The PDK used here is ASAP7 with modified .lib files: the timing, capacitance and power values were changed, while the .lef, .gds and wire RC files are unchanged. All results below are for the modified .lib, and differ from what the original PDK gives.

[src/rtl/sub_64_seq_pkg.sv]
// ============================================================================
// Module      : sub_64_seq_pkg
// Description : Shared constants and FSM state encoding for the sequential
//               64-bit subtractor (sub_64_seq) and its slice datapath.
// Ports       : none (package)
// Revision    : 1.0 - initial release
// ============================================================================
`default_nettype none

package sub_64_seq_pkg;

  // Operand / result width of the subtractor.
  localparam int DATA_W          = 64;

  // Default number of bits processed per BUSY cycle.
  localparam int SLICE_W_DEFAULT = 8;

  // Controller states.
  typedef enum logic [1:0] {
    ST_IDLE = 2'd0,
    ST_BUSY = 2'd1,
    ST_DONE = 2'd2
  } state_t;

endpackage : sub_64_seq_pkg

`default_nettype wire

[src/rtl/sub_slice.sv]
// ============================================================================
// Module      : sub_slice
// Description : SLICE_W-bit ripple of full-adder cells computing
//               a + b_n + cin. The caller supplies the already inverted
//               subtrahend, so chaining slices with an initial carry of 1
//               yields a two's-complement subtraction.
// Ports       : a     - minuend slice
//               b_n   - inverted subtrahend slice
//               cin   - carry into bit 0
//               sum   - slice sum
//               cout  - carry out of the top bit
// Revision    : 1.0 - initial release
// ============================================================================
`default_nettype none

module sub_slice #(
  parameter int SLICE_W = 8
) (
  input  logic [SLICE_W-1:0] a,
  input  logic [SLICE_W-1:0] b_n,
  input  logic               cin,
  output logic [SLICE_W-1:0] sum,
  output logic               cout
);

  // c[i] is the carry into bit i; c[SLICE_W] leaves the slice.
  logic [SLICE_W:0] c;

  assign c[0] = cin;

  genvar i;
  generate
    for (i = 0; i < SLICE_W; i++) begin : g_fa
      assign sum[i]   = a[i] ^ b_n[i] ^ c[i];
      assign c[i + 1] = (a[i] & b_n[i]) | (c[i] & (a[i] ^ b_n[i]));
    end
  endgenerate

  assign cout = c[SLICE_W];

endmodule : sub_slice

`default_nettype wire

[src/rtl/sub_64_seq.sv]
// ============================================================================
// Module      : sub_64_seq
// Description : Sequential 64-bit signed subtractor. An accepted start
//               latches A and ~B, then one SLICE_W-bit slice is processed per
//               BUSY cycle, LSB slice first. Result and flags are registered
//               and change only on the transition into DONE.
// Ports       : clk      - clock, rising edge
//               rst_n    - asynchronous active-low reset
//               start    - request, sampled in IDLE only
//               A, B     - signed minuend / subtrahend
//               busy     - high while in BUSY
//               done     - one-cycle pulse when results are valid
//               OUTPUT   - A - B
//               overflow - two's-complement overflow of A - B
//               zf, sf   - zero / sign flag of OUTPUT
// Revision    : 1.0 - initial release
// ============================================================================
`default_nettype none

module sub_64_seq
  import sub_64_seq_pkg::*;
#(
  parameter int SLICE_W = SLICE_W_DEFAULT
) (
  input  logic              clk,
  input  logic              rst_n,
  input  logic              start,
  input  logic [DATA_W-1:0] A,
  input  logic [DATA_W-1:0] B,
  output logic              busy,
  output logic              done,
  output logic [DATA_W-1:0] OUTPUT,
  output logic              overflow,
  output logic              zf,
  output logic              sf
);

  localparam int NUM_SLICES = DATA_W / SLICE_W;
  // Keep the counter at least one bit wide for the single-slice case.
  localparam int CNT_W      = (NUM_SLICES > 1) ? $clog2(NUM_SLICES) : 1;
  localparam logic [CNT_W-1:0] LAST_SLICE = CNT_W'(NUM_SLICES - 1);
  // Wide enough to hold DATA_W itself so the base multiply never wraps.
  localparam int BASE_W     = $clog2(DATA_W) + 1;

  state_t              state;
  state_t              state_nxt;
  logic [DATA_W-1:0]   a_q;
  logic [DATA_W-1:0]   b_n_q;       // subtrahend stored already inverted
  logic [DATA_W-1:0]   res_q;       // internal accumulator, never exported
  logic [DATA_W-1:0]   res_full;    // accumulator with the current slice merged
  logic [CNT_W-1:0]    cnt;
  logic                carry;
  logic [BASE_W-1:0]   base;
  logic [SLICE_W-1:0]  slice_sum;
  logic                slice_cout;
  logic                last_slice;

  assign base       = BASE_W'(cnt) * BASE_W'(SLICE_W);
  assign last_slice = (cnt == LAST_SLICE);

  sub_slice #(
    .SLICE_W (SLICE_W)
  ) u_slice (
    .a    (a_q[base +: SLICE_W]),
    .b_n  (b_n_q[base +: SLICE_W]),
    .cin  (carry),
    .sum  (slice_sum),
    .cout (slice_cout)
  );

  // The complete result is only known in the last BUSY cycle; merge the
  // slice being produced so flags are taken from all 64 bits at once.
  always_comb begin
    res_full                   = res_q;
    res_full[base +: SLICE_W]  = slice_sum;
  end

  always_comb begin
    state_nxt = state;
    case (state)
      ST_IDLE: if (start)      state_nxt = ST_BUSY;
      ST_BUSY: if (last_slice) state_nxt = ST_DONE;
      ST_DONE:                 state_nxt = ST_IDLE;
      default:                 state_nxt = ST_IDLE;
    endcase
  end

  always_ff @(posedge clk or negedge rst_n) begin
    if (!rst_n) begin
      state    <= ST_IDLE;
      a_q      <= '0;
      b_n_q    <= '0;
      res_q    <= '0;
      cnt      <= '0;
      carry    <= 1'b0;
      OUTPUT   <= '0;
      overflow <= 1'b0;
      zf       <= 1'b0;
      sf       <= 1'b0;
    end else begin
      state <= state_nxt;
      case (state)
        ST_IDLE: begin
          if (start) begin
            a_q   <= A;
            b_n_q <= ~B;
            cnt   <= '0;
            carry <= 1'b1;   // +1 completes the two's complement of B
          end
        end
        ST_BUSY: begin
          res_q[base +: SLICE_W] <= slice_sum;
          carry                  <= slice_cout;
          cnt                    <= cnt + CNT_W'(1);
          if (last_slice) begin
            OUTPUT   <= res_full;
            // Operands of different sign and a result whose sign differs from
            // the minuend. b_n_q holds ~B, so "signs differ" means equal bits.
            overflow <= (a_q[DATA_W-1] == b_n_q[DATA_W-1]) &&
                        (res_full[DATA_W-1] != a_q[DATA_W-1]);
            zf       <= (res_full == '0);
            sf       <= res_full[DATA_W-1];
          end
        end
        default: ;
      endcase
    end
  end

  assign busy = (state == ST_BUSY);
  assign done = (state == ST_DONE);

endmodule : sub_64_seq

`default_nettype wire

[config.mk]
export PLATFORM = asap7
export DESIGN_NAME = sub_64_seq
export DESIGN_NICKNAME = d
export VERILOG_FILES = /design/src/rtl/sub_64_seq_pkg.sv /design/src/rtl/sub_slice.sv /design/src/rtl/sub_64_seq.sv
export SDC_FILE = /design/constraint.sdc
export NUM_CORES = 1
export LEC_CHECK = 0
export BUFFER_PORTS_ARGS = -buffer_cell BUFx2_ASAP7_75t_R
export CAP_MARGIN = 40
export CORE_ASPECT_RATIO = 2
export CORE_UTILIZATION = 59
export CORNER = TC
export CTS_CLUSTER_DIAMETER = 15
export DETAILED_ROUTE_END_ITERATION = 6
export HOLD_SLACK_MARGIN = 8.0
export PLACE_DENSITY_LB_ADDON = 0.25
export SLEW_MARGIN = 20
export SYNTH_ARGS = -nofsm -noshare
export SYNTH_HDL_FRONTEND = slang
export SYNTH_HIERARCHICAL = 1
export SYNTH_MINIMUM_KEEP_SIZE = 0
export SYNTH_SLANG_ARGS = --single-unit
export TC_NLDM_LIB_FILES = /design/modified/asap7sc7p5t_AO_RVT_TT_nldm_211120.lib /design/modified/asap7sc7p5t_INVBUF_RVT_TT_nldm_220122.lib /design/modified/asap7sc7p5t_OA_RVT_TT_nldm_211120.lib /design/modified/asap7sc7p5t_SIMPLE_RVT_TT_nldm_211120.lib /design/modified/asap7sc7p5t_SEQ_RVT_TT_nldm_220123.lib
export TNS_END_PERCENT = 30
[constraint.sdc]
# times in ps, capacitances in fF
create_clock -name clk -period 895 [get_ports clk]
set_clock_uncertainty 20 [all_clocks]
set_input_delay 268.5 -clock clk [delete_from_list [all_inputs] [get_ports clk]]
set_output_delay 268.5 -clock clk [all_outputs]
set_load 3 [all_outputs]
[asap7_excerpts/config.mk]
# From asap7/config.mk (excerpt)
# A value set with ?= is a default, which the design's own settings replace.
export DONT_USE_CELLS          = *x1p*_ASAP7* *xp*_ASAP7*
export DONT_USE_CELLS          += SDF* ICG*
export MIN_ROUTING_LAYER       ?= M2
export MIN_CLK_ROUTING_LAYER   ?= M4
export MAX_ROUTING_LAYER       ?= M7
[asap7_excerpts/tech.lef]
# From asap7/lef/asap7_tech_1x_201209.lef (excerpt)
LAYER M1
  TYPE ROUTING ;
  DIRECTION VERTICAL ;
  PITCH 0.036 ;
  WIDTH 0.018 ;
END M1
LAYER M2
  TYPE ROUTING ;
  DIRECTION HORIZONTAL ;
  WIDTH 0.018 ;
  PITCH 0.045 0.036 ;
END M2
LAYER M3
  TYPE ROUTING ;
  DIRECTION VERTICAL ;
  PITCH 0.036 ;
  WIDTH 0.018 ;
END M3
LAYER M4
  TYPE ROUTING ;
  DIRECTION HORIZONTAL ;
  PITCH 0.048 ;
  WIDTH 0.024 ;
END M4
LAYER M5
  TYPE ROUTING ;
  DIRECTION VERTICAL ;
  PITCH 0.048 ;
  WIDTH 0.024 ;
END M5
LAYER M6
  TYPE ROUTING ;
  DIRECTION HORIZONTAL ;
  PITCH 0.064 ;
  WIDTH 0.032 ;
END M6
LAYER M7
  TYPE ROUTING ;
  DIRECTION VERTICAL ;
  PITCH 0.064 ;
  WIDTH 0.032 ;
  TYPE ROUTING ;
  DIRECTION VERTICAL ;
END M7
# From asap7/lef/asap7sc7p5t_28_R_1x_220121a.lef (excerpt)
SITE asap7sc7p5t
  CLASS CORE ;
  SIZE 0.054 BY 0.270 ;
END asap7sc7p5t
[asap7_excerpts/setRC.tcl]
# From asap7/setRC.tcl (excerpt)
# kohm/um and fF/um, for estimates until the routed wires are extracted.
set_layer_rc -layer M2 -resistance 4.62311E-02 -capacitance 1.84542E-01
set_layer_rc -layer M3 -resistance 3.63251E-02 -capacitance 1.53955E-01
set_layer_rc -layer M4 -resistance 2.03083E-02 -capacitance 1.89434E-01
set_layer_rc -layer M5 -resistance 1.93005E-02 -capacitance 1.71593E-01
set_layer_rc -layer M6 -resistance 1.18619E-02 -capacitance 1.76146E-01
set_layer_rc -layer M7 -resistance 1.25311E-02 -capacitance 1.47030E-01
set_wire_rc -signal -resistance 3.23151E-02 -capacitance 1.73323E-01
set_wire_rc -clock -resistance 5.13971E-02 -capacitance 1.44549E-01
[asap7_excerpts/modified/cells.lib]
/* modified .lib: these are not the original PDK's values */
/* An excerpt, not the whole library; the values are the modified ones that the flow read. It holds,
   for a selection of cell families, the type with the most instances after synthesis of run 1. Some
   cells of the worst setup path after synthesis of run 1 are included. Some of that path's arcs
   have their delay table, with only the index points near the path's slews and loads. Of an arc's
   conditions, only those that set its delay on the path are kept. Further tables are examples, with
   their first few index points only. Units and nominal conditions, the same in each file, are given
   once. Everything else is left out. */
/* /design/modified/asap7sc7p5t_AO_RVT_TT_nldm_211120.lib (modified) */
library (asap7sc7p5t_AO_RVT_TT_nldm_211120) {
  delay_model : table_lookup;
  capacitive_load_unit (1,ff);
  leakage_power_unit : "1pW";
  time_unit : "1ps";
  voltage_unit : "1V";
  nom_voltage : 0.7;
  lu_table_template (delay_template_7x7_x1) {
    variable_1 : input_net_transition;
    variable_2 : total_output_net_capacitance;
  }
  power_lut_template (power_template_7x7_x1) {
    variable_1 : input_transition_time;
    variable_2 : total_output_net_capacitance;
  }
  cell (AO21x1_ASAP7_75t_R) {
    area : 0.08748;
    leakage_power () {
      value : 225.679;
    }
    pin (Y) {
      direction : output;
      function : "(A1 * A2) + (B)";
      max_capacitance : 46.08;
      internal_power () {
        related_pin : "B";
        when : "(!A1 * !A2)";
        rise_power (power_template_7x7_x1) {
          index_1 ("5, 10, 20");
          index_2 ("0.72, 1.44, 2.88");
          values ( \
            "0.0980398, 0.101972, 0.105192", \
            "0.0940046, 0.0977149, 0.101053", \
            "0.0900509, 0.0931779, 0.0973899" \
          );
        }
      }
    }
    pin (A1) {
      direction : input;
      capacitance : 0.472621;
    }
    pin (A2) {
      direction : input;
      capacitance : 0.484517;
    }
    pin (B) {
      direction : input;
      capacitance : 0.485126;
    }
  }
  cell (AO32x1_ASAP7_75t_R) {
    area : 0.11664;
    pin (Y) {
      direction : output;
      function : "(A1 * A2 * A3) + (B1 * B2)";
      max_capacitance : 46.08;
      timing () {
        related_pin : "A3";
        timing_sense : positive_unate;
        timing_type : combinational;
        when : "(A1 * A2 * B1 * !B2)";
        cell_rise (delay_template_7x7_x1) {
          index_1 ("10, 20");
          index_2 ("0.72, 1.44");
          values ( \
            "18.7477, 21.6826", \
            "20.1227, 23.052" \
          );
        }
      }
    }
    pin (A1) {
      direction : input;
      capacitance : 0.427039;
    }
    pin (A2) {
      direction : input;
      capacitance : 0.354341;
    }
    pin (A3) {
      direction : input;
      capacitance : 0.395528;
    }
    pin (B1) {
      direction : input;
      capacitance : 0.376593;
    }
    pin (B2) {
      direction : input;
      capacitance : 0.340963;
    }
  }
}
/* /design/modified/asap7sc7p5t_INVBUF_RVT_TT_nldm_220122.lib (modified) */
library (asap7sc7p5t_INVBUF_RVT_TT_nldm_211120) {
  lu_table_template (delay_template_7x7_x1) {
    variable_1 : input_net_transition;
    variable_2 : total_output_net_capacitance;
  }
  cell (BUFx2_ASAP7_75t_R) {
    area : 0.0729;
    leakage_power () {
      value : 218.282;
    }
    pin (Y) {
      direction : output;
      function : "A";
      max_capacitance : 92.16;
      timing () {
        related_pin : "A";
        timing_sense : positive_unate;
        timing_type : combinational;
        cell_fall (delay_template_7x7_x1) {
          index_1 ("10, 20, 40");
          index_2 ("2.88, 5.76, 11.52");
          values ( \
            "18.5798, 22.7905, 30.5334", \
            "21.4553, 25.6124, 33.437", \
            "26.7373, 30.9646, 38.7387" \
          );
        }
      }
    }
    pin (A) {
      direction : input;
      capacitance : 0.625106;
    }
  }
  cell (INVx1_ASAP7_75t_R) {
    area : 0.04374;
    leakage_power () {
      value : 74.1803;
    }
    pin (Y) {
      direction : output;
      function : "!A";
      max_capacitance : 46.08;
    }
    pin (A) {
      direction : input;
      capacitance : 0.588932;
    }
  }
  cell (INVx3_ASAP7_75t_R) {
    area : 0.0729;
    pin (Y) {
      direction : output;
      function : "!A";
      max_capacitance : 92.16;
      timing () {
        related_pin : "A";
        timing_sense : negative_unate;
        timing_type : combinational;
        cell_fall (delay_template_7x7_x1) {
          index_1 ("10, 20, 40, 80");
          index_2 ("1.44, 2.88");
          values ( \
            "4.37282, 5.67503", \
            "5.70253, 7.4717", \
            "7.41309, 9.87503", \
            "9.5727, 13.0049" \
          );
        }
      }
    }
    pin (A) {
      direction : input;
      capacitance : 1.67852;
    }
  }
}
/* /design/modified/asap7sc7p5t_OA_RVT_TT_nldm_211120.lib (modified) */
library (asap7sc7p5t_OA_RVT_TT_nldm_211120) {
  lu_table_template (delay_template_7x7_x1) {
    variable_1 : input_net_transition;
    variable_2 : total_output_net_capacitance;
  }
  cell (OA21x2_ASAP7_75t_R) {
    area : 0.10206;
    leakage_power () {
      value : 270.289;
    }
    pin (Y) {
      direction : output;
      function : "(A1 * B) + (A2 * B)";
      max_capacitance : 92.16;
    }
    pin (A1) {
      direction : input;
      capacitance : 0.532497;
    }
    pin (A2) {
      direction : input;
      capacitance : 0.561495;
    }
    pin (B) {
      direction : input;
      capacitance : 0.549748;
    }
  }
  cell (OA222x2_ASAP7_75t_R) {
    area : 0.17496;
    pin (Y) {
      direction : output;
      function : "(A1 * B1 * C1) + (A1 * B1 * C2) + (A1 * B2 * C1) + (A1 * B2 * C2) + (A2 * B1 * C1) + (A2 * B1 * C2) + (A2 * B2 * C1) + (A2 * B2 * C2)";
      max_capacitance : 92.16;
      timing () {
        related_pin : "A2";
        timing_sense : positive_unate;
        timing_type : combinational;
        when : "(!A1 * !B1 * B2 * !C1 * C2)";
        cell_rise (delay_template_7x7_x1) {
          index_1 ("10, 20, 40");
          index_2 ("1.44, 2.88");
          values ( \
            "32.8643, 37.1286", \
            "35.6065, 39.8812", \
            "41.7098, 45.9606" \
          );
        }
      }
    }
    pin (A1) {
      direction : input;
      capacitance : 0.565508;
    }
    pin (A2) {
      direction : input;
      capacitance : 0.523613;
    }
    pin (B1) {
      direction : input;
      capacitance : 0.522813;
    }
    pin (B2) {
      direction : input;
      capacitance : 0.478956;
    }
    pin (C1) {
      direction : input;
      capacitance : 0.526543;
    }
    pin (C2) {
      direction : input;
      capacitance : 0.49458;
    }
  }
}
/* /design/modified/asap7sc7p5t_SIMPLE_RVT_TT_nldm_211120.lib (modified) */
library (asap7sc7p5t_SIMPLE_RVT_TT_nldm_211120) {
  lu_table_template (delay_template_7x7_x1) {
    variable_1 : input_net_transition;
    variable_2 : total_output_net_capacitance;
  }
  power_lut_template (power_template_7x7_x1) {
    variable_1 : input_transition_time;
    variable_2 : total_output_net_capacitance;
  }
  cell (AND2x2_ASAP7_75t_R) {
    area : 0.08748;
    leakage_power () {
      value : 251.64;
    }
    pin (Y) {
      direction : output;
      function : "(A * B)";
      max_capacitance : 92.16;
      internal_power () {
        related_pin : "B";
        rise_power (power_template_7x7_x1) {
          index_1 ("5, 10, 20");
          index_2 ("1.44, 2.88");
          values ( \
            "0.25214, 0.263555", \
            "0.24727, 0.258559", \
            "0.238497, 0.245049" \
          );
        }
      }
    }
    pin (A) {
      direction : input;
      capacitance : 0.579991;
    }
    pin (B) {
      direction : input;
      capacitance : 0.631586;
    }
  }
  cell (AND4x1_ASAP7_75t_R) {
    area : 0.10206;
    pin (Y) {
      direction : output;
      function : "(A * B * C * D)";
      max_capacitance : 46.08;
      timing () {
        related_pin : "B";
        timing_sense : positive_unate;
        timing_type : combinational;
        cell_rise (delay_template_7x7_x1) {
          index_1 ("5, 10, 20, 40");
          index_2 ("0.72, 1.44");
          values ( \
            "25.4788, 29.2811", \
            "26.4486, 30.2297", \
            "28.4338, 32.2057", \
            "32.4282, 36.2446" \
          );
        }
      }
    }
    pin (A) {
      direction : input;
      capacitance : 0.713544;
    }
    pin (B) {
      direction : input;
      capacitance : 0.663025;
    }
    pin (C) {
      direction : input;
      capacitance : 0.659165;
    }
    pin (D) {
      direction : input;
      capacitance : 0.681335;
    }
  }
  cell (FAx1_ASAP7_75t_R) {
    area : 0.20412;
    leakage_power () {
      value : 390.428;
    }
    pin (CON) {
      direction : output;
      function : "(!A * !B) + (!A * !CI) + (!B * !CI)";
      max_capacitance : 46.08;
      timing () {
        related_pin : "CI";
        timing_sense : negative_unate;
        timing_type : combinational;
        when : "(!A * B)";
        cell_rise (delay_template_7x7_x1) {
          index_1 ("5, 10");
          index_2 ("1.44, 2.88");
          values ( \
            "18.9999, 27.9083", \
            "20.1845, 29.1003" \
          );
        }
      }
    }
    pin (SN) {
      direction : output;
      function : "(A * B * !CI) + (A * !B * CI) + (!A * B * CI) + (!A * !B * !CI)";
      max_capacitance : 46.08;
    }
    pin (A) {
      direction : input;
      capacitance : 2.21062;
    }
    pin (B) {
      direction : input;
      capacitance : 2.41602;
    }
    pin (CI) {
      direction : input;
      capacitance : 1.8083;
    }
  }
  cell (NAND2x1_ASAP7_75t_R) {
    area : 0.08748;
    leakage_power () {
      value : 100.359;
    }
    pin (Y) {
      direction : output;
      function : "(!A) + (!B)";
      max_capacitance : 46.08;
      timing () {
        related_pin : "B";
        timing_sense : negative_unate;
        timing_type : combinational;
        cell_rise (delay_template_7x7_x1) {
          index_1 ("20, 40, 80");
          index_2 ("1.44, 2.88, 5.76, 11.52");
          values ( \
            "11.4103, 15.403, 23.2223, 38.819", \
            "15.3084, 20.3226, 28.435, 43.9292", \
            "20.8736, 27.6665, 38.0001, 53.9845" \
          );
        }
      }
    }
    pin (A) {
      direction : input;
      capacitance : 0.881263;
    }
    pin (B) {
      direction : input;
      capacitance : 0.881395;
    }
  }
  cell (NOR2x1_ASAP7_75t_R) {
    area : 0.08748;
    leakage_power () {
      value : 72.2153;
    }
    pin (Y) {
      direction : output;
      function : "(!A * !B)";
      max_capacitance : 46.08;
      timing () {
        related_pin : "A";
        timing_sense : negative_unate;
        timing_type : combinational;
        cell_rise (delay_template_7x7_x1) {
          index_1 ("5, 10");
          index_2 ("0.72, 1.44");
          values ( \
            "6.36236, 8.28569", \
            "7.39311, 9.33163" \
          );
        }
      }
    }
    pin (A) {
      direction : input;
      capacitance : 0.901224;
    }
    pin (B) {
      direction : input;
      capacitance : 0.915462;
    }
  }
  cell (OR3x1_ASAP7_75t_R) {
    area : 0.08748;
    leakage_power () {
      value : 174.852;
    }
    pin (Y) {
      direction : output;
      function : "(A) + (B) + (C)";
      max_capacitance : 46.08;
    }
    pin (A) {
      direction : input;
      capacitance : 0.727556;
    }
    pin (B) {
      direction : input;
      capacitance : 0.680266;
    }
    pin (C) {
      direction : input;
      capacitance : 0.680618;
    }
  }
  cell (OR4x1_ASAP7_75t_R) {
    area : 0.10206;
    pin (Y) {
      direction : output;
      function : "(A) + (B) + (C) + (D)";
      max_capacitance : 46.08;
      timing () {
        related_pin : "B";
        timing_sense : positive_unate;
        timing_type : combinational;
        cell_fall (delay_template_7x7_x1) {
          index_1 ("5, 10");
          index_2 ("0.72, 1.44");
          values ( \
            "35.0248, 39.1744", \
            "36.0623, 40.2227" \
          );
        }
      }
    }
    pin (A) {
      direction : input;
      capacitance : 0.733295;
    }
    pin (B) {
      direction : input;
      capacitance : 0.678782;
    }
    pin (C) {
      direction : input;
      capacitance : 0.673766;
    }
    pin (D) {
      direction : input;
      capacitance : 0.697695;
    }
  }
  cell (TIEHIx1_ASAP7_75t_R) {
    area : 0.04374;
    leakage_power () {
      value : 1.34155;
    }
    pin (H) {
      direction : output;
      function : "1";
    }
  }
}
/* /design/modified/asap7sc7p5t_SEQ_RVT_TT_nldm_220123.lib (modified) */
library (asap7sc7p5t_SEQ_RVT_TT_nldm_220123) {
  lu_table_template (delay_template_7x7) {
    variable_1 : input_net_transition;
    variable_2 : total_output_net_capacitance;
  }
  power_lut_template (passive_power_template_7x1) {
    variable_1 : input_transition_time;
  }
  cell (DFFASRHQNx1_ASAP7_75t_R) {
    area : 0.37908;
    leakage_power () {
      value : 314.525;
    }
    pin (QN) {
      direction : output;
      function : "IQN";
      max_capacitance : 46.08;
      timing () {
        related_pin : "CLK";
        timing_sense : non_unate;
        timing_type : rising_edge;
        cell_fall (delay_template_7x7) {
          index_1 ("5, 10");
          index_2 ("1.44, 2.88");
          values ( \
            "53.4824, 61.8388", \
            "55.0693, 63.4298" \
          );
        }
      }
    }
    pin (CLK) {
      direction : input;
      capacitance : 0.388835;
      internal_power () {
        when : "(!D * !RESETN * !SETN * !QN)";
        rise_power (passive_power_template_7x1) {
          index_1 ("5, 10, 20");
          values ( \
            "0.392511, 0.388239, 0.381065" \
          );
        }
      }
    }
    pin (D) {
      direction : input;
      capacitance : 0.47181;
    }
    pin (RESETN) {
      direction : input;
      capacitance : 0.621424;
    }
    pin (SETN) {
      direction : input;
      capacitance : 0.906738;
    }
    ff (IQN,IQNN) {
      clear : "!SETN";
      clocked_on : "CLK";
      next_state : "!D";
      preset : "!RESETN";
    }
  }
}
(results with the modified .lib)
# ---- The excerpt's cells in the synthesized netlist of run 1
# lib_cell count total_area_um2
set synth_cell_usage {}
lappend synth_cell_usage {DFFASRHQNx1 257 97.424}
lappend synth_cell_usage {AO21x1 135 11.810}
lappend synth_cell_usage {AND2x2 120 10.498}
lappend synth_cell_usage {INVx1 103 4.505}
lappend synth_cell_usage {OA21x2 100 10.206}
lappend synth_cell_usage {NAND2x1 90 7.873}
lappend synth_cell_usage {NOR2x1 89 7.786}
lappend synth_cell_usage {BUFx2 71 5.176}
lappend synth_cell_usage {INVx3 17 1.239}
lappend synth_cell_usage {OA222x2 15 2.624}
lappend synth_cell_usage {AND4x1 15 1.531}
lappend synth_cell_usage {OR3x1 11 0.962}
lappend synth_cell_usage {OR4x1 9 0.919}
lappend synth_cell_usage {FAx1 8 1.633}
lappend synth_cell_usage {AO32x1 1 0.117}
lappend synth_cell_usage {TIEHIx1 1 0.044}
lappend synth_cell_usage {{types not in the excerpt (23)} 235 27.687}
lappend synth_cell_usage {{all cells} 1277 192.033}

# ---- Worst setup path after synthesis of run 1, arc by arc
# Ideal clock, no wire load.
dict set report synth_launch {
  kind {flip-flop to flip-flop}
  launch_clock_arrival_ps 0.0
}
# lib_cell arc edge_in_out input_transition_ps fanout output_load_fF cell_delay_ps
set synth_arcs {}
lappend synth_arcs {DFFASRHQNx1 {CLK to QN} {rise to fall} 0.0 3 2.69 59.2}
lappend synth_arcs {BUFx6f {A to Y} {fall to fall} 33.9 10 11.11 25.0}
lappend synth_arcs {BUFx4f {A to Y} {fall to fall} 14.3 10 7.03 20.0}
lappend synth_arcs {BUFx2 {A to Y} {fall to fall} 13.1 10 6.29 24.4}
lappend synth_arcs {NAND2x1 {B to Y} {fall to rise} 20.3 9 5.49 22.6}
lappend synth_arcs {BUFx2 {A to Y} {rise to rise} 37.7 10 6.48 30.3}
lappend synth_arcs {OA222x2 {A2 to Y} {rise to rise} 25.9 1 0.82 35.6}
lappend synth_arcs {AOI21x1 {A2 to Y} {rise to fall} 12.5 1 2.21 10.9}
lappend synth_arcs {FAx1 {A to CON} {fall to rise} 18.8 1 1.68 24.4}
lappend synth_arcs {INVx3 {A to Y} {rise to fall} 38.6 1 1.81 7.9}
lappend synth_arcs {FAx1 {CI to CON} {fall to rise} 8.6 1 1.68 21.3}
lappend synth_arcs {INVx3 {A to Y} {rise to fall} 38.4 1 1.81 7.9}
lappend synth_arcs {{[... 7 more ...]} n/a n/a n/a n/a n/a n/a}
lappend synth_arcs {INVx3 {A to Y} {rise to fall} 38.7 1 1.81 7.9}
lappend synth_arcs {FAx1 {CI to CON} {fall to rise} 8.6 1 1.68 21.3}
lappend synth_arcs {INVx3 {A to Y} {rise to fall} 38.5 1 1.81 7.9}
lappend synth_arcs {FAx1 {CI to SN} {fall to rise} 8.6 1 1.68 40.9}
lappend synth_arcs {INVx3 {A to Y} {rise to fall} 46.5 2 1.30 7.5}
lappend synth_arcs {OR4x1 {B to Y} {fall to fall} 8.4 1 0.70 35.6}
lappend synth_arcs {OR4x1 {D to Y} {fall to fall} 14.2 1 1.20 42.0}
lappend synth_arcs {OAI21x1 {B to Y} {fall to rise} 17.8 1 0.66 9.0}
lappend synth_arcs {AND3x1 {C to Y} {rise to rise} 16.2 1 0.66 22.8}
lappend synth_arcs {AND4x1 {B to Y} {rise to rise} 11.3 1 0.40 25.0}
lappend synth_arcs {AO32x1 {A3 to Y} {rise to rise} 10.8 1 0.74 18.9}
lappend synth_arcs {BUFx3 {A to Y} {rise to rise} 11.0 1 0.47 12.7}
dict set report synth_capture {
  arrival_ps 650.0
  required_ps 858.3
  path_slack_ps 208.3
}

(results with the modified .lib)
==> results of run 1 <==
==> synthesized netlist by cell type, types with 5 or more instances <==
master       number  share of area [%]
AND2x2          120                5.5
AND3x1           22                1.0
AND4x1           15               0.80
AND5x1           14               0.85
AO21x1          135                6.1
AOI21x1         104                6.3
AOI221x1          5               0.53
BUFx2            71                2.7
BUFx3            11               0.50
BUFx4f            5               0.30
BUFx6f            7               0.53
DFFASRHQNx1     257                 51
FAx1              8               0.85
INVx1           103                2.3
INVx3            17               0.65
NAND2x1          90                4.1
NOR2x1           89                4.1
OA211x2          22                1.3
OA21x2          100                5.3
OA222x2          15                1.4
OA22x2           11               0.84
OAI21x1          12               0.73
OR2x2             5               0.23
OR3x1            11               0.50
OR4x1             9               0.48
==> cells in the final DEF, fill, tap and decap left out, types with 11 or more instances in the layout <==
master / synthesis / routed
AOI21x1: 104 / 104
DFFASRHQNx1: 257 / 257
BUFx2: 71 / 198
OA22x2: 11 / 11
OA211x2: 22 / 22
OAI21x1: 12 / 12
AND2x2: 120 / 120
AND3x1: 22 / 22
OA21x2: 100 / 100
AO21x1: 135 / 135
NAND2x1: 90 / 90
AND5x1: 14 / 14
INVx1: 103 / 104
TIEHIx1: 1 / 257
INVx3: 17 / 18
NOR2x1: 89 / 89
AND4x1: 15 / 15
OR3x1: 11 / 11
OA222x2: 15 / 15
==> worst max-delay path, stage by stage (launching register included) <==
cell         delay [ps]
DFFASRHQNx1         103
INVx2                50
NAND2x1              60
OA222x2              53
AND2x2               19
AOI21x1              10
FAx1                 27
INVx3                 8
FAx1                 22
INVx3                 8
FAx1                 22
INVx3                 8
FAx1                 22
INVx3                 9
FAx1                 22
INVx3                 8
FAx1                 22
INVx3                 8
FAx1                 22
INVx3                 8
FAx1                 42
INVx3                17
OR4x1                40
OR4x1                43
OAI21x1              10
AND3x1               23
AND4x1               27
AO32x1               19
==> logic make-up after synthesis <==
logic type                 after synthesis  share of synthesized area, %
AOI/OAI and AO/OA                      414                          23.5
and+or+nand+nor                        380                          17.8
DFF                                    257                          50.7
buffers and inverters                  217                          7.14
adders and majority gates                8                         0.850
other                                    1                        0.0228
==> cell type report <==
cell class                 count  area, um^2  share of cell area, %
inverter                     123        5.96                   2.68
clock buffer                  15        3.97                   1.78
tie                          257        11.2                   5.06
clock inverter                 4       0.423                  0.190
tap                          188        5.48                   2.47
multi-input combinational    802        80.9                   36.4
timing repair buffer         211        17.0                   7.65
sequential                   257        97.4                   43.8
==> path summary, 6_finish.rpt <==
kind	from	depth (start not counted)	slack (ps)	to
min in group asynchronous	rst_n	1	182	OUTPUT[42]$_DFFE_PN0P_
max in group asynchronous	rst_n	3	488	a_q[21]$_DFFE_PN0P_
hold reg to reg	OUTPUT[45]$_DFFE_PN0P_	1	29	OUTPUT[45]$_DFFE_PN0P_
hold / removal	OUTPUT[45]$_DFFE_PN0P_	1	29	OUTPUT[45]$_DFFE_PN0P_
setup / recovery	cnt[0]$_DFFE_PN0P_	27	109	zf$_DFFE_PN0P_
setup reg to reg	cnt[0]$_DFFE_PN0P_	27	109	zf$_DFFE_PN0P_
==> per-layer routing <==
layer,vias up,part of all wire [%]
M1,4763,-
M2,7327,33
M3,1256,49
M4,121,15
M5,0,3.3
M6,0,0
M7,-,0
==> metrics by stage <==
stage | setup WS [ps] | util, %
final | 109 | 69.0
after global routing | 86.7 | 69.0
after CTS | 124 | 68.6
after detailed placement | 127 | 67.3
after global placement | 136 | 67.2
after floorplan | 208 | -
==> sequential cells by signal, summed over array words and instances, names as in the netlist <==
name,flops
a_q,64
zf,1
cnt,3
carry,1
overflow,1
OUTPUT,64
state,2
res_q,57
b_n_q,64
==> impl_results.md, run 1 <==
* Outcome: finished clean
* M3 Resource Use GR at 25.5%
* Die Y-Extent at between 20 and 30 um
* Hold_ws at between 20 and 30 ps
* Die Wd at roughly 15 um
* Rows at between 90 and 100
* CTS resizes at 0
* Clock Tree Root: BUFx8
* CTS buffer count at 12
* IO Count at 200
* Synthesized area per cell at between 0.15 and 0.2 um^2
* Final setup fails at 0
* Synthesized area at between 150 and 200 um^2
* Total Routed Length at around 4300 um
* Layout cell share with drive strength beyond 1 at 31.6%
* Clock latency on the worst-skew pair at 68 ps
* Total GRT Usage at roughly 13%
* Placeable Area at roughly 320 um^2
* Post-CTS Hold Buffers at 0
* Worst Setup Start Kind: flip-flop
* Setup CP Type: reg -> reg
* RSZ-0062 raised after global routing: no
* Main flop type after synthesis: DFFASRHQNx1
* Max Slew Vio Count at 0
* CP arrival at between 800 and 900 ps
* Setup bufs post-CTS at 0
* Largest net degree at the start of global routing at about 200
* Grt M2 use at 31.0%
* M4 Wirelength at ~630 um
* Clock-pin transition on the worst setup and hold timing paths at between 15 and 20 ps
* Final worst path period need at roughly 790 ps
* Max Fclk at 1270 MHz
* DIE AREA at 406 um^2
* Worst EP required at between 900 and 1000 ps
* DRC at 0
* Cell area after layout at 222 um^2
* Worst slew pin tran at around 320 ps
* Max FO, Critical Path at 28
* Clock Sinks at roughly 260
* Fin nets at 1803
* Starting Density at about 60%
* Max Cap Viol at 0
* Vias at 13.5k
* Crit end category: flip-flop
* Sequential area share after synthesis at between 50 and 60%
* DP HPWL at approximately 3000 um
* Post-synthesis cell count at between 1k and 1.5k
* GRT M4 Usage at approximately 3.5%
* Placed cells at 1835
* PortBufs at about 200
* DR pass1 iterations at 4
* WL M3 at 2110 um
* Overflow after GRT at 0
* Most used routing layer: M2
* Post-Layout Cell Count at between 1.5k and 2k
* DRT iter0 DRCs at 461
* Slew margin rel. at 0.198%
* Netlist cell types at 39
* Antenna Cells at 0
* Final Cycle Share at between 80 and 90%
* Final-report hold violation count at 0
* CTS tree: done
* Vias per cell at about 7.3
* RD Place Congestion at roughly 0.60
* Setup_tns at 0 ps
* Share of flip-flops with an asynchronous set or reset at 100%
* Final antenna-violating net count at 0
* Clock tree buffer depth at 3
* Worst hold-check path type: reg -> reg
* M2 WL at between 1000 and 1500 um
* FILL cells at ~1.6k
* Number of synthesis warnings at 33
* Post-DP Area at roughly 220 um^2
* Seq cells post-synth at between 200 and 300
* CTS H-Tree Depth at 1
* Area Growth Syn to Fin at 15.8%
* WL/cell at between 2 and 2.5 um
* First-pass GRT wire length at roughly 6600 um
* Vias in the first global route at around 12k
Power of run 1 is not shown: default switching activity piles up to over one toggle a cycle in this logic, so the estimate is an artifact.
==> run 2, diff against run 1 <==
Settings changed: MAX_ROUTING_LAYER from default to M5.
(results with the modified .lib)
==> impl_results.md, run 2 (synthesized netlist as in run 1, its figures left out) <==
* CP arrival at roughly 810 ps
* Max Slew Vio Count at 0
* Vias at around 13k
* DIE AREA at between 400 and 500 um^2
* Worst hold start: b_n_q[57]$_DFFE_PN0P_
* CTS H-Tree Depth at 1
* Vias per cell at 7.24
* Post-Layout Cell Count at ~1.9k
* First-pass GRT wire length at 6560 um
* Worst EP required at approximately 920 ps
* Overflow after GRT at 0
* Fin nets at 1802
* Die Wd at 14.8 um
* Commonest non-fill, non-tap cells in the layout: DFFASRHQNx1, TIEHIx1, BUFx2
* RSZ-0062 raised after global routing: no
* Placeable Area at about 320 um^2
* Setup_tns at 0 ps
* Final Cycle Share at roughly 88%
* Hold_ws at 28.8 ps
* Crit end category: flip-flop
* Clock latency on the worst-skew pair at roughly 65 ps
* Die Y-Extent at around 28 um
* Rows at 94
* Critical path endpoint: zf$_DFFE_PN0P_
* Final setup fails at 0
* CTS resizes at 0
* IO Count at 200
* M2 WL at 1470 um
* R2R Path Start: cnt[0]$_DFFE_PN0P_
* Placed cells at ~1.8k
* CTS buffer count at 12
* Vias in the first global route at 12.1k
* Post-DP Area at 217 um^2
* Setup CP Type: reg -> reg
* Worst Setup Start Kind: flip-flop
* Layout cell share with drive strength beyond 1 at between 30% and 40%
* CTS tree: done
* WL M3 at around 2100 um
* PortBufs at about 200
* Reg2Reg Depth at 27
* RD Place Congestion at roughly 0.65
* Total GRT Usage at between 10% and 20%
* Clock-pin transition on the worst setup and hold timing paths at 16 ps
* Final worst path period need at approximately 780 ps
* DRT iter0 DRCs at around 490
* Antenna Cells at 0
* CP Launch Point: cnt[0]$_DFFE_PN0P_
* Clock tree buffer depth at 3
* Max Cap Viol at 0
* Cell area after layout at ~220 um^2
* R2R Path End: zf$_DFFE_PN0P_
* Area Growth Syn to Fin at 15.6%
* WL/cell at 2.31 um
* Worst hold-check path type: reg -> reg
* Clock Sinks at 257
* Total Routed Length at 4280 um
* Critical path's slowest cell: DFFASRHQNx1
* DP HPWL at 3070 um
* Outcome: finished clean
* DR pass1 iterations at 4
* Max FO, Critical Path at 28
* Final-report hold violation count at 0
* Crit path largest cell delay at 104 ps
* Setup bufs post-CTS at 0
* FF-to-FF setup slack at between 100 and 150 ps
* M4 Wirelength at 541 um
* Max Fclk at around 1300 MHz
* Clock Tree Root: BUFx8
* Largest regs: OUTPUT x64, a_q x64, b_n_q x64
* Slew margin rel. at between 10% and 20%
* Worst slew pin tran at between 200 and 300 ps
* Final antenna-violating net count at 0
* Largest net degree at the start of global routing at between 150 and 200
* Starting Density at between 50% and 60%
* Post-CTS Hold Buffers at 0
* DRC at 0
==> run 2: how the worst min path moves through the flow <==
stage | cells past startpoint | to | slack [ps]
after floorplan | 1 | b_n_q[18]$_DFFE_PN0P_ | 27
after global placement | 1 | b_n_q[18]$_DFFE_PN0P_ | 29
after detailed placement | 1 | b_n_q[29]$_DFFE_PN0P_ | 28
after CTS | 1 | b_n_q[29]$_DFFE_PN0P_ | 29
after global routing | 1 | b_n_q[57]$_DFFE_PN0P_ | 30
final | 1 | b_n_q[57]$_DFFE_PN0P_ | 29
==> run 2: worst max-delay path: cells and delay by family, from the launching register on <==
kind,cells,cell delay (ps)
AOI/OAI and AO/OA,4,91
adders and majority gates,8,201
buffers and inverters,9,124
DFF,1,104
and+or+nand+nor,6,210
==> run 2: per-layer routing <==
layer  track usage, %  share of wire (%)
M2               31.2                 34
M3               25.4                 50
M4               2.45                 13
M5               2.75                3.2
M6                  -                  0
M7                  -                  0
==> run 2: cell type report <==
type	count	area (um^2)
sequential	257	97.4
fill	1652	100
tie	257	11.2
multi-input combinational	802	80.9
clock inverter	2	0.131
tap	188	5.48
clock buffer	16	4.49
inverter	123	5.96
timing repair buffer	210	16.4
==> run 2: through the flow <==
step / util [%] / setup slack [ps]
finish: 68.9 / 110
global route: 68.9 / 90.6
CTS: 68.8 / 122
detailed placement: 67.4 / 125
global placement: 67.2 / 133
floorplan: - / 208
Power of run 2 is left out for the same reason.
==> run 3, diff against run 2 <==
Settings changed: REMOVE_ABC_BUFFERS from default to 1.
(results with the modified .lib)
==> impl_results.md, run 3 (synthesized netlist as in run 1, its figures left out) <==
* Setup bufs post-CTS at 0
* Max Slew Vio Count at 0
* CP arrival at 804 ps
* DIE AREA at ~410 um^2
* Clock Sinks at ~260
* Largest regs: OUTPUT x64, a_q x64, b_n_q x64
* Largest net degree at the start of global routing at 131
* Overflow after GRT at 0
* Total GRT Usage at between 15 and 20%
* RD Place Congestion at 0.646
* Vias in the first global route at 12.1k
* Die Wd at between 10 and 15 um
* Fin nets at ~1.8k
* Hold_ws at 28.6 ps
* IO Count at 200
* CTS tree: done
* Layout cell share with drive strength beyond 1 at a little under a third
* Setup CP Type: reg -> reg
* Final antenna-violating net count at 0
* Post-CTS Hold Buffers at 0
* Crit path largest cell delay at about 95 ps
* Vias per cell at 7.19
* Vias at 13.4k
* CTS H-Tree Depth at 1
* Worst hold-check path type: reg -> reg
* Final setup fails at 0
* Worst EP required at roughly 920 ps
* Clock-pin transition on the worst setup and hold timing paths at around 16 ps
* First-pass GRT wire length at roughly 6400 um
* Clock tree buffer depth at 3
* Total Routed Length at about 4100 um
* Slew margin rel. at 24.8%
* RSZ-0062 raised after global routing: no
* CTS buffer count at 12
* Clock Tree Root: BUFx8
* Placeable Area at around 320 um^2
* Max FO, Critical Path at 28
* Final Cycle Share at 86.7%
* Area Growth Syn to Fin at 15.9%
* Critical path's slowest cell: DFFASRHQNx1
* Max Cap Viol at 0
* Rows at 94
* Starting Density at between 50% and 60%
* PortBufs at a little under 200
* WL/cell at roughly 2.2 um
* Util after Layout at just under 70%
* DRC at 0
* Commonest non-fill, non-tap cells in the layout: DFFASRHQNx1, TIEHIx1, BUFx2
* Clock latency on the worst-skew pair at around 67 ps
* Post-DP Area at between 200 and 250 um^2
* CTS resizes at 0
* Worst slew pin tran at between 200 and 250 ps
* DP HPWL at 2940 um
* Crit end category: flip-flop
* DR pass1 iterations at 4
* Max Fclk at around 1300 MHz
* Final worst path period need at a little under 800 ps
* Antenna Cells at 0
* DRT iter0 DRCs at a little over 500
* Setup_tns at 0 ps
* Die Y-Extent at roughly 28 um
* Worst Setup Start Kind: flip-flop
* Final-report hold violation count at 0
* Cell area after layout at 223 um^2
* Outcome: finished clean
==> run 3: worst max-delay path, delay by kind of cell, from the launching register on <==
kind | cells | cell delay [ps]
AO/OA/AOI/OAI | 4 | 93
adder cells (fa/ha/maj) | 8 | 204
buffers and inverters | 9 | 119
flip-flops | 1 | 95
AND/OR/NAND/NOR | 6 | 216
==> run 3: final cells by class <==
cell class                      instances  area (um^2)
Inverter                              123         5.96
Tap cell                              188         5.48
Multi-Input combinational cell        802         80.9
Clock buffer                           15         3.97
Fill cell                            1698         99.5
Timing Repair Buffer                  213         17.0
Sequential cell                       257         97.4
Tie cell                              257         11.2
Clock inverter                          5        0.685
==> run 3: routing by layer <==
layer	share of wire (%)	up-vias	wire, um	global-route usage (%)
M7	0	-	0	-
M6	0	0	0	-
M5	3.1	0	129	2.71
M4	14	102	572	2.89
M3	48	1118	1970	23.4
M2	35	7377	1440	31.7
M1	-	4768	-	-
==> run 3: metrics by stage <==
stage	worst slack (ps)	cells
after floorplan	-4.00	1439
after global placement	137	1837
after detailed placement	129	1838
after CTS	125	1858
after global routing	96.3	1860
final	119	1860
==> run 3: path summary, 6_finish.rpt <==
path | start | to | slack, ps | cells past startpoint
setup / recovery | cnt[0]$_DFFE_PN0P_ | zf$_DFFE_PN0P_ | 119 | 27
hold / removal | b_n_q[19]$_DFFE_PN0P_ | b_n_q[19]$_DFFE_PN0P_ | 29 | 1
setup reg to reg | cnt[0]$_DFFE_PN0P_ | zf$_DFFE_PN0P_ | 119 | 27
hold reg to reg | b_n_q[19]$_DFFE_PN0P_ | b_n_q[19]$_DFFE_PN0P_ | 29 | 1
max in group asynchronous | rst_n | a_q[23]$_DFFE_PN0P_ | 479 | 3
min in group asynchronous | rst_n | OUTPUT[25]$_DFFE_PN0P_ | 180 | 1
Power of run 3 is left out for the same reason.
